<file path="src/rtl/video_timing_pkg.sv">
// ============================================================
// video_timing_pkg : shared constants and state type for the
// SXGA raster timing block.  Rev 1.0
// ============================================================
`default_nettype none

package video_timing_pkg;

    // Wide enough for the largest axis total (1688 clocks per line)
    localparam int CNT_W = 11;

    localparam int SXGA_H_ACTIVE = 1280;
    localparam int SXGA_H_FP     = 48;
    localparam int SXGA_H_SYNC   = 112;
    localparam int SXGA_H_BP     = 248;
    localparam int SXGA_V_ACTIVE = 1024;
    localparam int SXGA_V_FP     = 1;
    localparam int SXGA_V_SYNC   = 3;
    localparam int SXGA_V_BP     = 38;

    typedef enum logic [1:0] {
        IDLE      = 2'd0,
        RUN       = 2'd1,
        STOP_PEND = 2'd2
    } t_vt_state;

endpackage

`default_nettype wire

</file>
<file path="src/rtl/timing_axis_decode.sv">
// ============================================================
// timing_axis_decode : active / sync flags for one raster axis.
// Rev 1.0
// ============================================================
`default_nettype none

module timing_axis_decode #(
    parameter int CNT_W  = 11,
    parameter int ACTIVE = 1280,
    parameter int FP     = 48,
    parameter int SYNC   = 112,
    parameter int BP     = 248
) (
    input  logic [CNT_W-1:0] cnt,
    output logic             active,
    output logic             sync
);

    localparam logic [CNT_W-1:0] ACT_END    = CNT_W'(ACTIVE);
    localparam logic [CNT_W-1:0] SYNC_START = CNT_W'(ACTIVE + FP);
    localparam logic [CNT_W-1:0] SYNC_END   = CNT_W'(ACTIVE + FP + SYNC);

    generate
        if (ACTIVE < 1 || FP < 1 || SYNC < 1 || BP < 1 ||
            (ACTIVE + FP + SYNC + BP) > (1 << CNT_W)) begin : g_bad_params
            $error("timing_axis_decode: illegal axis parameters");
        end
    endgenerate

    assign active = (cnt < ACT_END);
    assign sync   = (cnt >= SYNC_START) && (cnt < SYNC_END);

endmodule

`default_nettype wire

</file>
<file path="src/rtl/sxga_video_timing.sv">
// ============================================================
// sxga_video_timing : frame-aligned raster timing generator with
// registered sync/de/coordinate outputs.  Rev 1.0
// ============================================================
`default_nettype none

module sxga_video_timing
    import video_timing_pkg::*;
#(
    parameter int   H_ACTIVE = SXGA_H_ACTIVE,
    parameter int   H_FP     = SXGA_H_FP,
    parameter int   H_SYNC   = SXGA_H_SYNC,
    parameter int   H_BP     = SXGA_H_BP,
    parameter int   V_ACTIVE = SXGA_V_ACTIVE,
    parameter int   V_FP     = SXGA_V_FP,
    parameter int   V_SYNC   = SXGA_V_SYNC,
    parameter int   V_BP     = SXGA_V_BP,
    parameter logic SYNC_POL = 1'b1
) (
    input  logic             clk,
    input  logic             rst_n,
    input  logic             run,
    output logic             hsync,
    output logic             vsync,
    output logic             de,
    output logic [CNT_W-1:0] x,
    output logic [CNT_W-1:0] y,
    output logic             frame_start,
    output logic             busy
);

    localparam logic [CNT_W-1:0] H_LAST = CNT_W'(H_ACTIVE + H_FP + H_SYNC + H_BP - 1);
    localparam logic [CNT_W-1:0] V_LAST = CNT_W'(V_ACTIVE + V_FP + V_SYNC + V_BP - 1);

    localparam logic [1:0] ST_IDLE      = IDLE;
    localparam logic [1:0] ST_RUN       = RUN;
    localparam logic [1:0] ST_STOP_PEND = STOP_PEND;

    logic [1:0]       state;
    logic [CNT_W-1:0] h_cnt;
    logic [CNT_W-1:0] v_cnt;
    logic             counting;
    logic             line_end;
    logic             frame_end;
    logic             h_active;
    logic             h_sync_on;
    logic             v_active;
    logic             v_sync_on;

    assign counting  = (state != ST_IDLE);
    assign line_end  = (h_cnt == H_LAST);
    assign frame_end = line_end && (v_cnt == V_LAST);

    timing_axis_decode #(
        .CNT_W  (CNT_W),
        .ACTIVE (H_ACTIVE),
        .FP     (H_FP),
        .SYNC   (H_SYNC),
        .BP     (H_BP)
    ) u_h_decode (
        .cnt    (h_cnt),
        .active (h_active),
        .sync   (h_sync_on)
    );

    timing_axis_decode #(
        .CNT_W  (CNT_W),
        .ACTIVE (V_ACTIVE),
        .FP     (V_FP),
        .SYNC   (V_SYNC),
        .BP     (V_BP)
    ) u_v_decode (
        .cnt    (v_cnt),
        .active (v_active),
        .sync   (v_sync_on)
    );

    // A stop request seen on the very last clock of a frame ends it there
    always_ff @(posedge clk or negedge rst_n) begin
        if (!rst_n) begin
            state <= ST_IDLE;
        end else begin
            case (state)
                ST_IDLE: begin
                    if (run) state <= ST_RUN;
                end
                ST_RUN: begin
                    if (!run) state <= frame_end ? ST_IDLE : ST_STOP_PEND;
                end
                ST_STOP_PEND: begin
                    if (run)            state <= ST_RUN;
                    else if (frame_end) state <= ST_IDLE;
                end
                default: state <= ST_IDLE;
            endcase
        end
    end

    always_ff @(posedge clk or negedge rst_n) begin
        if (!rst_n) begin
            h_cnt <= '0;
            v_cnt <= '0;
        end else if (!counting) begin
            h_cnt <= '0;
            v_cnt <= '0;
        end else if (line_end) begin
            h_cnt <= '0;
            v_cnt <= (v_cnt == V_LAST) ? '0 : v_cnt + 1'b1;
        end else begin
            h_cnt <= h_cnt + 1'b1;
        end
    end

    always_ff @(posedge clk or negedge rst_n) begin
        if (!rst_n) begin
            hsync       <= ~SYNC_POL;
            vsync       <= ~SYNC_POL;
            de          <= 1'b0;
            x           <= '0;
            y           <= '0;
            frame_start <= 1'b0;
            busy        <= 1'b0;
        end else if (!counting) begin
            hsync       <= ~SYNC_POL;
            vsync       <= ~SYNC_POL;
            de          <= 1'b0;
            x           <= '0;
            y           <= '0;
            frame_start <= 1'b0;
            busy        <= 1'b0;
        end else begin
            hsync       <= h_sync_on ? SYNC_POL : ~SYNC_POL;
            vsync       <= v_sync_on ? SYNC_POL : ~SYNC_POL;
            de          <= h_active && v_active;
            x           <= (h_active && v_active) ? h_cnt : '0;
            y           <= (h_active && v_active) ? v_cnt : '0;
            frame_start <= (h_cnt == '0) && (v_cnt == '0);
            busy        <= 1'b1;
        end
    end

endmodule

`default_nettype wire
</file>
<file path="config.mk">
export PLATFORM = asap7
export DESIGN_NAME = sxga_video_timing
export DESIGN_NICKNAME = d
export VERILOG_FILES = /design/src/rtl/video_timing_pkg.sv /design/src/rtl/timing_axis_decode.sv /design/src/rtl/sxga_video_timing.sv
export SDC_FILE = /design/constraint.sdc
export NUM_CORES = 1
export LEC_CHECK = 0
export ABC_AREA = 1
export BUFFER_PORTS_ARGS = -buffer_cell BUFx4_ASAP7_75t_R
export CORE_MARGIN = 1.2
export CORE_UTILIZATION = 40
export CORNER = BC
export CTS_CLUSTER_SIZE = 8
export DETAILED_ROUTE_END_ITERATION = 10
export PLACE_DENSITY = 0.62
export REMOVE_ABC_BUFFERS = 1
export SLEW_MARGIN = 20
export SYNTH_ARGS = -nofsm -noshare
export SYNTH_HDL_FRONTEND = slang
export SYNTH_SLANG_ARGS = --single-unit
</file>
<file path="constraint.sdc">
# times in ps, capacitances in fF
create_clock -name clk -period 200 [get_ports clk]
set_input_delay 40 -clock clk [delete_from_list [all_inputs] [get_ports clk]]
set_output_delay 40 -clock clk [all_outputs]
set_load 1 [all_outputs]
</file>
==> results of run 1 <==
-- power breakdown --
| part | internal [mW] | switching, mW | leakage (nW) |
|---|---|---|---|
| combinational | 0.0522 | 0.0653 | 15.3 |
| clock | 0.0971 | 0.116 | 0.641 |
| sequential | 0.245 | 0.0111 | 5.11 |
-- registers in the layout, indices dropped and copies added (netlist names) --
signal       count
h_cnt           11
v_cnt           11
x               11
y               10
state            2
busy             1
de               1
frame_start      1
hsync            1
vsync            1
-- cell type report --
class                           count  area (sq um)  area share, %
Sequential cell                    50          19.0           43.1
Multi-Input combinational cell    132          13.5           30.7
Timing Repair Buffer               40          3.91           8.89
Inverter                           57          2.55           5.81
Tie cell                           51          2.23           5.08
Tap cell                           68          1.98           4.51
Clock buffer                        8         0.846           1.92
-- worst max path at each step --
stage                     slack, ps              endpoint
final                             9  state[1]$_DFFE_PN0P_
after global routing              2  v_cnt[3]$_DFFE_PN0P_
after CTS                        10  state[1]$_DFFE_PN0P_
after detailed placement         16  state[1]$_DFFE_PN0P_
after global placement           18  state[1]$_DFFE_PN0P_
after floorplan                   5  state[1]$_DFFE_PN0P_
-- layout by cell type, fill, tap and decap left out, types with 2 or more instances in the layout --
| master | Yosys | layout |
|---|---|---|
| AO21x1 | 12 | 12 |
| NOR3x1 | 3 | 3 |
| OAI21x1 | 7 | 7 |
| NAND2x2 | 4 | 4 |
| NOR2x2 | 2 | 2 |
| AND4x1 | 4 | 4 |
| OR4x1 | 4 | 4 |
| XOR2x2 | 2 | 2 |
| NOR2x1 | 14 | 14 |
| OA21x2 | 4 | 4 |
| AOI21x1 | 5 | 5 |
| NAND2x1 | 16 | 16 |
| INVx1 | 54 | 54 |
| NAND3x1 | 3 | 3 |
| AND2x2 | 29 | 29 |
| BUFx3 | 1 | 12 |
| INVx2 | 2 | 2 |
| TIEHIx1 | 1 | 50 |
| AND3x1 | 17 | 17 |
| BUFx2 | 6 | 6 |
| BUFx4 | 0 | 28 |
| DFFASRHQNx1 | 50 | 50 |
-- routing by layer --
| layer | vias up | part of all wire [%] | track usage [%] |
|---|---|---|---|
| M7 | - | 0 | 0 |
| M6 | 0 | 0 | 0 |
| M5 | 0 | 3.6 | 1.70 |
| M4 | 15 | 8.0 | 1.50 |
| M3 | 89 | 47 | 10.2 |
| M2 | 1158 | 41 | 12.5 |
| M1 | 876 | - | - |
-- logic make-up after synthesis --
group / synth area share, %
other: 0.246
xor gates and xnor gates: 1.39
buffers and inverters: 8.64
and+or+nand+nor: 27.5
AOI/OAI and AO/OA: 8.93
DFF: 53.3
-- metrics by stage --
| step | utilization (%) | instances | instance area (sq um) |
|---|---|---|---|
| after detailed placement | 50.3 | 398 | 43.1 |
| final | 51.2 | 406 | 43.9 |
| after floorplan | - | 290 | 37.2 |
| after global placement | 50.3 | 398 | 43.1 |
| after CTS | 51.2 | 406 | 43.9 |
| after global routing | 51.2 | 406 | 43.9 |
==> results.json, run 1 <==
{
  "status": "finished, final reports clean",
  "synthTopCellsByCount": "INVx1, DFFASRHQNx1, AND2x2",
  "fillers": 484,
  "setup-tns-final_ps": 0,
  "fin_crit_ps": 191,
  "cts-buffers-inserted": 5,
  "io_buffers": 28,
  "gr-total-overflow": 0,
  "cpMostUsedCell": "NAND2x2",
  "synthArstFlopShare_pct": 100,
  "synth_top_area_cell": "DFFASRHQNx1",
  "drtAntennaViolNets": 0,
  "crit_slowest_cell": "DFFASRHQNx1",
  "cts_max_path_buffers": 2,
  "vdd_drop_max_uv": 3180,
  "pre_cts_ws_ps": 15.9,
  "cp_max_fo": 6,
  "cellLeakagePower_nw": 21.0,
  "cp_num_buf_inv": 1,
  "tritoncts": "done",
  "yosys_warnings": 1,
  "wl_m2_um": 232,
  "start_util_pct": 41.5,
  "m4WireLength_um": 45,
  "antennaDiodeCount": 0,
  "synth_area_leaders": "DFFASRHQNx1, AND2x2, INVx1",
  "core_region_area_sq_um": 85.8,
  "ios": 30,
  "r2r_cells": 7,
  "dieArea_sq_um": 140,
  "reg2reg_slack_ps": 9,
  "cp_data_required_time_ps": 229,
  "wl_per_cell_um": 1.38,
  "worstPathArrival_ps": 220,
  "whs_ps": 8.87,
  "postSynthAreaPerCell_sq_um": 0.144,
  "vias_per_cell": 5.27,
  "route.detailed.drc": 0,
  "min-delay-path-class": "in2async",
  "clk_pin_slew_ps": 32,
  "r2r-start": "h_cnt[5]$_DFF_PN0_",
  "cts_setup_buffers": 0,
  "drv_cap": 0,
  "setup_viol": 0,
  "critPathTopFamily": "simple AND/OR/NAND/NOR gates",
  "gp_congestion": 0.564,
  "syn2layout_area_growth_pct": 23.5,
  "die_h_um": 11.8,
  "relSlewSlack_pct": 70.1,
  "dr_wl_m3_um": 262,
  "max_stage_delay_ps": 64,
  "rsz0062_at_grt": "no",
  "crit_chain": "NAND2x2 > NOR2x2 > NAND2x2 > OAI21x1 > BUFx3 > NAND2x2 > AND3x1",
  "first_pass_iters": 4,
  "worst-slew-pin-transition_ps": 95.6,
  "worstReg2RegEnd": "state[1]$_DFFE_PN0P_",
  "drt_iter0_drc": 18,
  "synth_cell_types": 29,
  "root_buffer": "BUFx2",
  "clk_latency_ps": 42,
  "ys_seq_area_share_pct": 53.3,
  "track_usage_pct": 5.28,
  "drive_gt1_share_pct": 27.8,
  "max_freq_mhz": 5250,
  "postCtsHoldBufs": 0,
  "synth_area_sq_um": 35.6,
  "yosysMostFrequentCell": "INVx1",
  "syn-instance-count": 248,
  "final.setup_skew_ps": 5.25,
  "fp.dieW_um": 11.8,
  "finalWirelength_um": 560,
  "grt_pass1_vias": 2004,
  "p_per_area_nw_per_um2": 13300,
  "vias": 2138,
  "place_hpwl_um": 445,
  "core.rowCount": 34,
  "final_max_slew_viol_count": 0,
  "min_period_over_period_pct": 95.3,
  "ys_seq_elements": 50,
  "critPathLaunchType": "register",
  "criticalPathCategory": "reg2reg",
  "hold_viol": 0,
  "yosysTopAreaCellShare_pct": 53.3,
  "h-tree-depth": 2,
  "cts.sinks": 50,
  "worst-path-stages": 7,
  "grt_max_degree": 51,
  "power_mw": 0.586,
  "grt_pass1_wl_um": 958,
  "setup.worst_path.start": "h_cnt[5]$_DFF_PN0_",
  "post_cts_resized": 0,
  "synth_top_flop_cell": "DFFASRHQNx1",
  "end_kind": "register",
  "nets": 340,
  "fin_ws_ps": 9.36
}
No activity file was read; power rests on OpenSTA's default activity.
==> run 2: changes to the inputs <==
- ABC_CLOCK_PERIOD_IN_PS: not set -> 200
- SYNTH_HIERARCHICAL: not set -> 1
- SYNTH_MINIMUM_KEEP_SIZE: not set -> 0
==> results.json, run 2 <==
{
  "h-tree-depth": 2,
  "max_freq_mhz": 5300,
  "crit_slowest_cell": "DFFASRHQNx1",
  "p_per_area_nw_per_um2": 13800,
  "synthArstFlopShare_pct": 100,
  "yosysMostFrequentCell": "INVx1",
  "post_cts_resized": 0,
  "synth_top_area_cell": "DFFASRHQNx1",
  "nets": 377,
  "min_period_over_period_pct": 94.3,
  "ios": 30,
  "yosysTopAreaCellShare_pct": 48.7,
  "worstPathArrival_ps": 218,
  "setup_viol": 0,
  "pre_cts_ws_ps": 14.0,
  "cp_max_fo": 13,
  "vdd_drop_max_uv": 3990,
  "fin_crit_ps": 189,
  "tritoncts": "done",
  "synth_area_leaders": "DFFASRHQNx1, AND2x2, INVx1",
  "crit_chain": "INVx2 > NAND3x2 > NOR2x2 > NOR2x2 > INVx2 > AOI21x1",
  "first_pass_iters": 2,
  "ys_seq_area_share_pct": 48.7,
  "final.setup_skew_ps": 5.96,
  "final_common_cell": "INVx1",
  "cellLeakagePower_nw": 24.1,
  "yosys_warnings": 34,
  "place_hpwl_um": 507,
  "postSynthAreaPerCell_sq_um": 0.142,
  "clk_pin_slew_ps": 37,
  "critPathLaunchType": "register",
  "max_stage_delay_ps": 57,
  "finalNonFillerCells": 447,
  "syn2layout_area_growth_pct": 22.0,
  "final_max_slew_viol_count": 0,
  "reg2reg_slack_ps": 11,
  "die_h_um": 12.4,
  "min-delay-path-class": "in2async",
  "power_mw": 0.670,
  "core_region_area_sq_um": 96.1,
  "gr-total-overflow": 0,
  "grt_pass1_vias": 2289,
  "syn-instance-count": 280,
  "worst-slew-pin-transition_ps": 99.2,
  "dieArea_sq_um": 153,
  "finalWirelength_um": 640,
  "synth_top_flop_cell": "DFFASRHQNx1",
  "ys_seq_elements": 51,
  "criticalPathCategory": "reg2reg",
  "route.detailed.drc": 0,
  "drt_iter0_drc": 48,
  "track_usage_pct": 5.51,
  "grt_pass1_wl_um": 1090,
  "end_kind": "register",
  "rsz0062_at_grt": "no",
  "drtAntennaViolNets": 0,
  "cts_setup_buffers": 0,
  "relSlewSlack_pct": 69.0,
  "start_util_pct": 41.4,
  "final_cell_mix": "INVx1, DFFASRHQNx1, TIEHIx1, AND2x2, BUFx4",
  "drv_cap": 0,
  "cp_data_required_time_ps": 229,
  "cts.sinks": 51,
  "io_buffers": 29,
  "synth_area_sq_um": 39.7,
  "core.rowCount": 36,
  "wl_per_cell_um": 1.43,
  "whs_ps": 4.41,
  "hold_viol": 0,
  "cts_max_path_buffers": 2,
  "synthTopCellsByCount": "INVx1, DFFASRHQNx1, AND2x2",
  "vias": 2400,
  "root_buffer": "BUFx2",
  "fp.dieW_um": 12.4,
  "cts-buffers-inserted": 5,
  "dpl.cell_count": 438,
  "clk_latency_ps": 45,
  "vias_per_cell": 5.37,
  "postCtsHoldBufs": 0,
  "synth_cell_types": 31,
  "grt_max_degree": 52,
  "final_util_pct": 50.5,
  "fin_ws_ps": 11.3,
  "drive_gt1_share_pct": 30.9,
  "antennaDiodeCount": 0,
  "gp_congestion": 0.576,
  "status": "finished, final reports clean"
}
[run 2: cell count changes in the layout (fill, tap and decap cells not counted), moves of 4 or more]
| cell | previous run | this run |
|---|---|---|
| NOR2x1 | 14 | 24 |
| AND3x1 | 17 | 8 |
| AO21x1 | 12 | 3 |
| NAND2x1 | 16 | 24 |
| OAI21x1 | 7 | 13 |
| INVx1 | 54 | 59 |
| AOI21x1 | 5 | 9 |
| INVx2 | 2 | 6 |
| NOR2x2 | 2 | 6 |
[run 2: path summary, 6_finish.rpt]
path	depth (start not counted)	start	endpoint
setup reg to reg	6	h_cnt[2]$_DFF_PN0_	h_cnt[10]$_DFF_PN0_
max in group asynchronous	1	rst_n	h_cnt[5]$_DFF_PN0_
min in group clk	2	run	state[0]$_DFFE_PN0P_
setup / recovery	6	h_cnt[2]$_DFF_PN0_	h_cnt[10]$_DFF_PN0_
hold reg to reg	1	state[0]$_DFFE_PN0P_	state[0]$_DFFE_PN0P_
hold / removal	1	rst_n	y[8]$_DFF_PN0_
[run 2: cell families after synthesis]
group | synth area share, %
buffers and inverters | 9.25
flip-flops | 48.7
AO/OA/AOI/OAI | 9.61
other | 0.110
XOR/XNOR | 1.65
AND/OR/NAND/NOR | 30.7
[run 2: layout make-up]
| type | count | area (sq um) |
|---|---|---|
| fillers | 521 | 47.6 |
| flip-flops and latches | 51 | 19.3 |
| multi-input cells | 155 | 16.7 |
| repair buffers | 43 | 4.24 |
| inverters | 67 | 3.11 |
| tie cells | 51 | 2.23 |
| well taps | 72 | 2.10 |
| clock buffers | 6 | 0.598 |
| clock inverters | 2 | 0.175 |
[run 2: where the power goes]
| group | switching [mW] | internal [mW] | leakage (nW) |
|---|---|---|---|
| combinational | 0.0980 | 0.0809 | 18.3 |
| clock | 0.130 | 0.0763 | 0.576 |
| sequential | 0.0168 | 0.268 | 5.28 |
| total | 0.245 | 0.425 | 24.1 |
[run 2: critical path, delay by kind of cell (launching register included)]
family | cells | cell delay, ps
AO/OA/AOI/OAI | 1 | 13
flip-flops | 1 | 57
AND/OR/NAND/NOR | 3 | 64
buffers and inverters | 2 | 37
[run 2: layer usage]
layer,up-vias,global-route usage [%],wire length [um]
M3,115,10.8,311
M2,1300,13.1,257
M7,-,0,0
M4,17,1.65,56
M6,0,0,0
M1,968,-,-
M5,0,1.46,14
[run 2: through the flow]
stage | TNS (ps) | instance area [sq um]
floorplan | -120 | 41.3
CTS | 0 | 48.4
global placement | 0 | 47.6
global route | 0 | 48.5
finish | 0 | 48.5
detailed placement | 0 | 47.6
==> run 3: changes to the inputs <==
- PLACE_DENSITY: 0.62 -> not set
- PLACE_DENSITY_LB_ADDON: not set -> 0.3
==> results.json, run 3 (synthesis gave the netlist of run 2 again) <==
{
  "post_cts_resized": 0,
  "fin_area_sq_um": 48.2,
  "vias_per_cell": 5.41,
  "die_h_um": 12.4,
  "vias": 2418,
  "worst-slew-pin-transition_ps": 94.3,
  "cp_data_required_time_ps": 228,
  "drv_cap": 0,
  "r2r_cells": 6,
  "critPathLaunchType": "register",
  "rsz0062_at_grt": "no",
  "hold_viol": 0,
  "drtAntennaViolNets": 0,
  "switchingPower_mw": 0.236,
  "postCtsHoldBufs": 0,
  "io_buffers": 29,
  "core_region_area_sq_um": 96.1,
  "cellLeakagePower_nw": 23.9,
  "worstReg2RegEnd": "h_cnt[10]$_DFF_PN0_",
  "p_seq_share_pct": 45.4,
  "grt_pass1_vias": 2332,
  "tritoncts": "done",
  "wl_per_cell_um": 1.41,
  "final_common_cell": "INVx1",
  "grt_pass1_wl_um": 1080,
  "min_period_over_period_pct": 95.3,
  "p_per_area_nw_per_um2": 13000,
  "clk_pin_slew_ps": 35,
  "cts_max_path_buffers": 2,
  "relSlewSlack_pct": 70.5,
  "root_buffer": "BUFx2",
  "gp_congestion": 0.554,
  "cp_num_buf_inv": 1,
  "clk_latency_ps": 44,
  "fin_crit_ps": 191,
  "fillers": 522,
  "h-tree-depth": 2,
  "start_util_pct": 41.4,
  "crit_slowest_cell": "DFFASRHQNx1",
  "placed_cell_area_sq_um": 47.6,
  "fp.dieW_um": 12.4,
  "worstPathArrival_ps": 219,
  "sw_frac_of_total_pct": 37.5,
  "drive_gt1_share_pct": 30.9,
  "drt_iter0_drc": 51,
  "gr-total-overflow": 0,
  "cts.sinks": 51,
  "final_max_slew_viol_count": 0,
  "dieArea_sq_um": 153,
  "final_util_pct": 50.2,
  "clock_power_share_pct": 27.0,
  "first_pass_iters": 2,
  "cts_setup_buffers": 0,
  "cts-buffers-inserted": 5,
  "track_usage_pct": 5.40,
  "setup_viol": 0,
  "p_int_mw": 0.393,
  "route.detailed.drc": 0,
  "place_hpwl_um": 491,
  "vdd_drop_max_uv": 4590,
  "crit_chain": "NOR2x2 > NAND3x2 > NOR2x2 > NOR2x2 > INVx2 > AOI21x1",
  "core.rowCount": 36,
  "grt_max_degree": 52,
  "final_cell_mix": "INVx1, DFFASRHQNx1, TIEHIx1, AND2x2, BUFx4",
  "p_comb_share_pct": 27.6,
  "min-delay-path-class": "in2async",
  "criticalPathCategory": "reg2reg",
  "max_stage_delay_ps": 60,
  "cpMostUsedCell": "NOR2x2",
  "max_freq_mhz": 5250,
  "end_kind": "register",
  "ios": 30,
  "cp_max_fo": 13,
  "final.setup_skew_ps": 6.11,
  "antennaDiodeCount": 0,
  "r2r-start": "h_cnt[0]$_DFF_PN0_",
  "syn2layout_area_growth_pct": 21.4,
  "status": "finished, final reports clean",
  "critPathTopFamily": "simple AND/OR/NAND/NOR gates",
  "nets": 377,
  "finalWirelength_um": 629,
  "reg2reg_slack_ps": 9
}
==> run 3: cell types whose count changed in the layout (fill, tap and decap cells not counted) <==
cell / before / now
BUFx12: 1 / 0
INVx5: 1 / 0
BUFx6f: 1 / 0
INVx3: 1 / 2
BUFx3: 13 / 14
BUFx2: 5 / 6
==> run 3: power by group through the flow <==
stage,registers [mW],logic [mW],clock network [mW]
floorplan,0.297,0.117,0
global placement,0.293,0.174,0
detailed placement,0.293,0.174,0
CTS,0.285,0.175,0.174
global route,0.287,0.183,0.183
finish,0.285,0.173,0.170
==> run 3: how the worst max path moves through the flow <==
stage                               startpoint                   to  slack, ps  depth (start not counted)
final                       h_cnt[0]$_DFF_PN0_  h_cnt[10]$_DFF_PN0_          9                          6
after CTS                   h_cnt[0]$_DFF_PN0_  h_cnt[10]$_DFF_PN0_          8                          6
after floorplan           state[1]$_DFFE_PN0P_       x[0]$_DFF_PN0_         -5                          4
after global placement      h_cnt[0]$_DFF_PN0_  h_cnt[10]$_DFF_PN0_         19                          6
after global routing        h_cnt[0]$_DFF_PN0_  h_cnt[10]$_DFF_PN0_          1                          6
after detailed placement    h_cnt[0]$_DFF_PN0_  h_cnt[10]$_DFF_PN0_         15                          6
==> run 3: area by class of cell <==
class	count	area (sq um)	area share [%]
multi-input cells	155	16.7	34.6
clock inverters	2	0.146	0.302
flip-flops and latches	51	19.3	40.1
clock buffers	6	0.437	0.907
tie cells	51	2.23	4.63
inverters	67	3.11	6.44
well taps	72	2.10	4.35
repair buffers	43	4.18	8.68
==> run 3: per-stage QoR <==
step	TNS, ps	worst slack, ps	std cells	hold WS, ps	total power, mW
after detailed placement	0	15.0	439	49.7	0.468
after floorplan	-120	-5.47	324	23.1	0.414
final	0	9.41	447	6.82	0.628
after global routing	0	1.06	447	6.48	0.654
after global placement	0	18.6	439	49.6	0.467
after CTS	0	8.01	447	9.68	0.635
==> run 3: layer usage <==
metal  part of all wire (%)  global-route usage (%)  routed length (um)  up-vias
M7                        0                       0                   0        -
M6                        0                       0                   0        0
M5                      3.2                    1.73                  20        0
M4                      7.2                    1.42                  45       19
M3                       49                    10.8                 308       70
M2                       41                    12.4                 255     1361
M1                        -                       -                   -      968
==> run 3: worst register-to-register path, stage by stage (launching register included) <==
cell and delay (ps):
DFFASRHQNx1 60, NOR2x2 21, NAND3x2 20, NOR2x2 16
NOR2x2 25, INVx2 21, AOI21x1 14
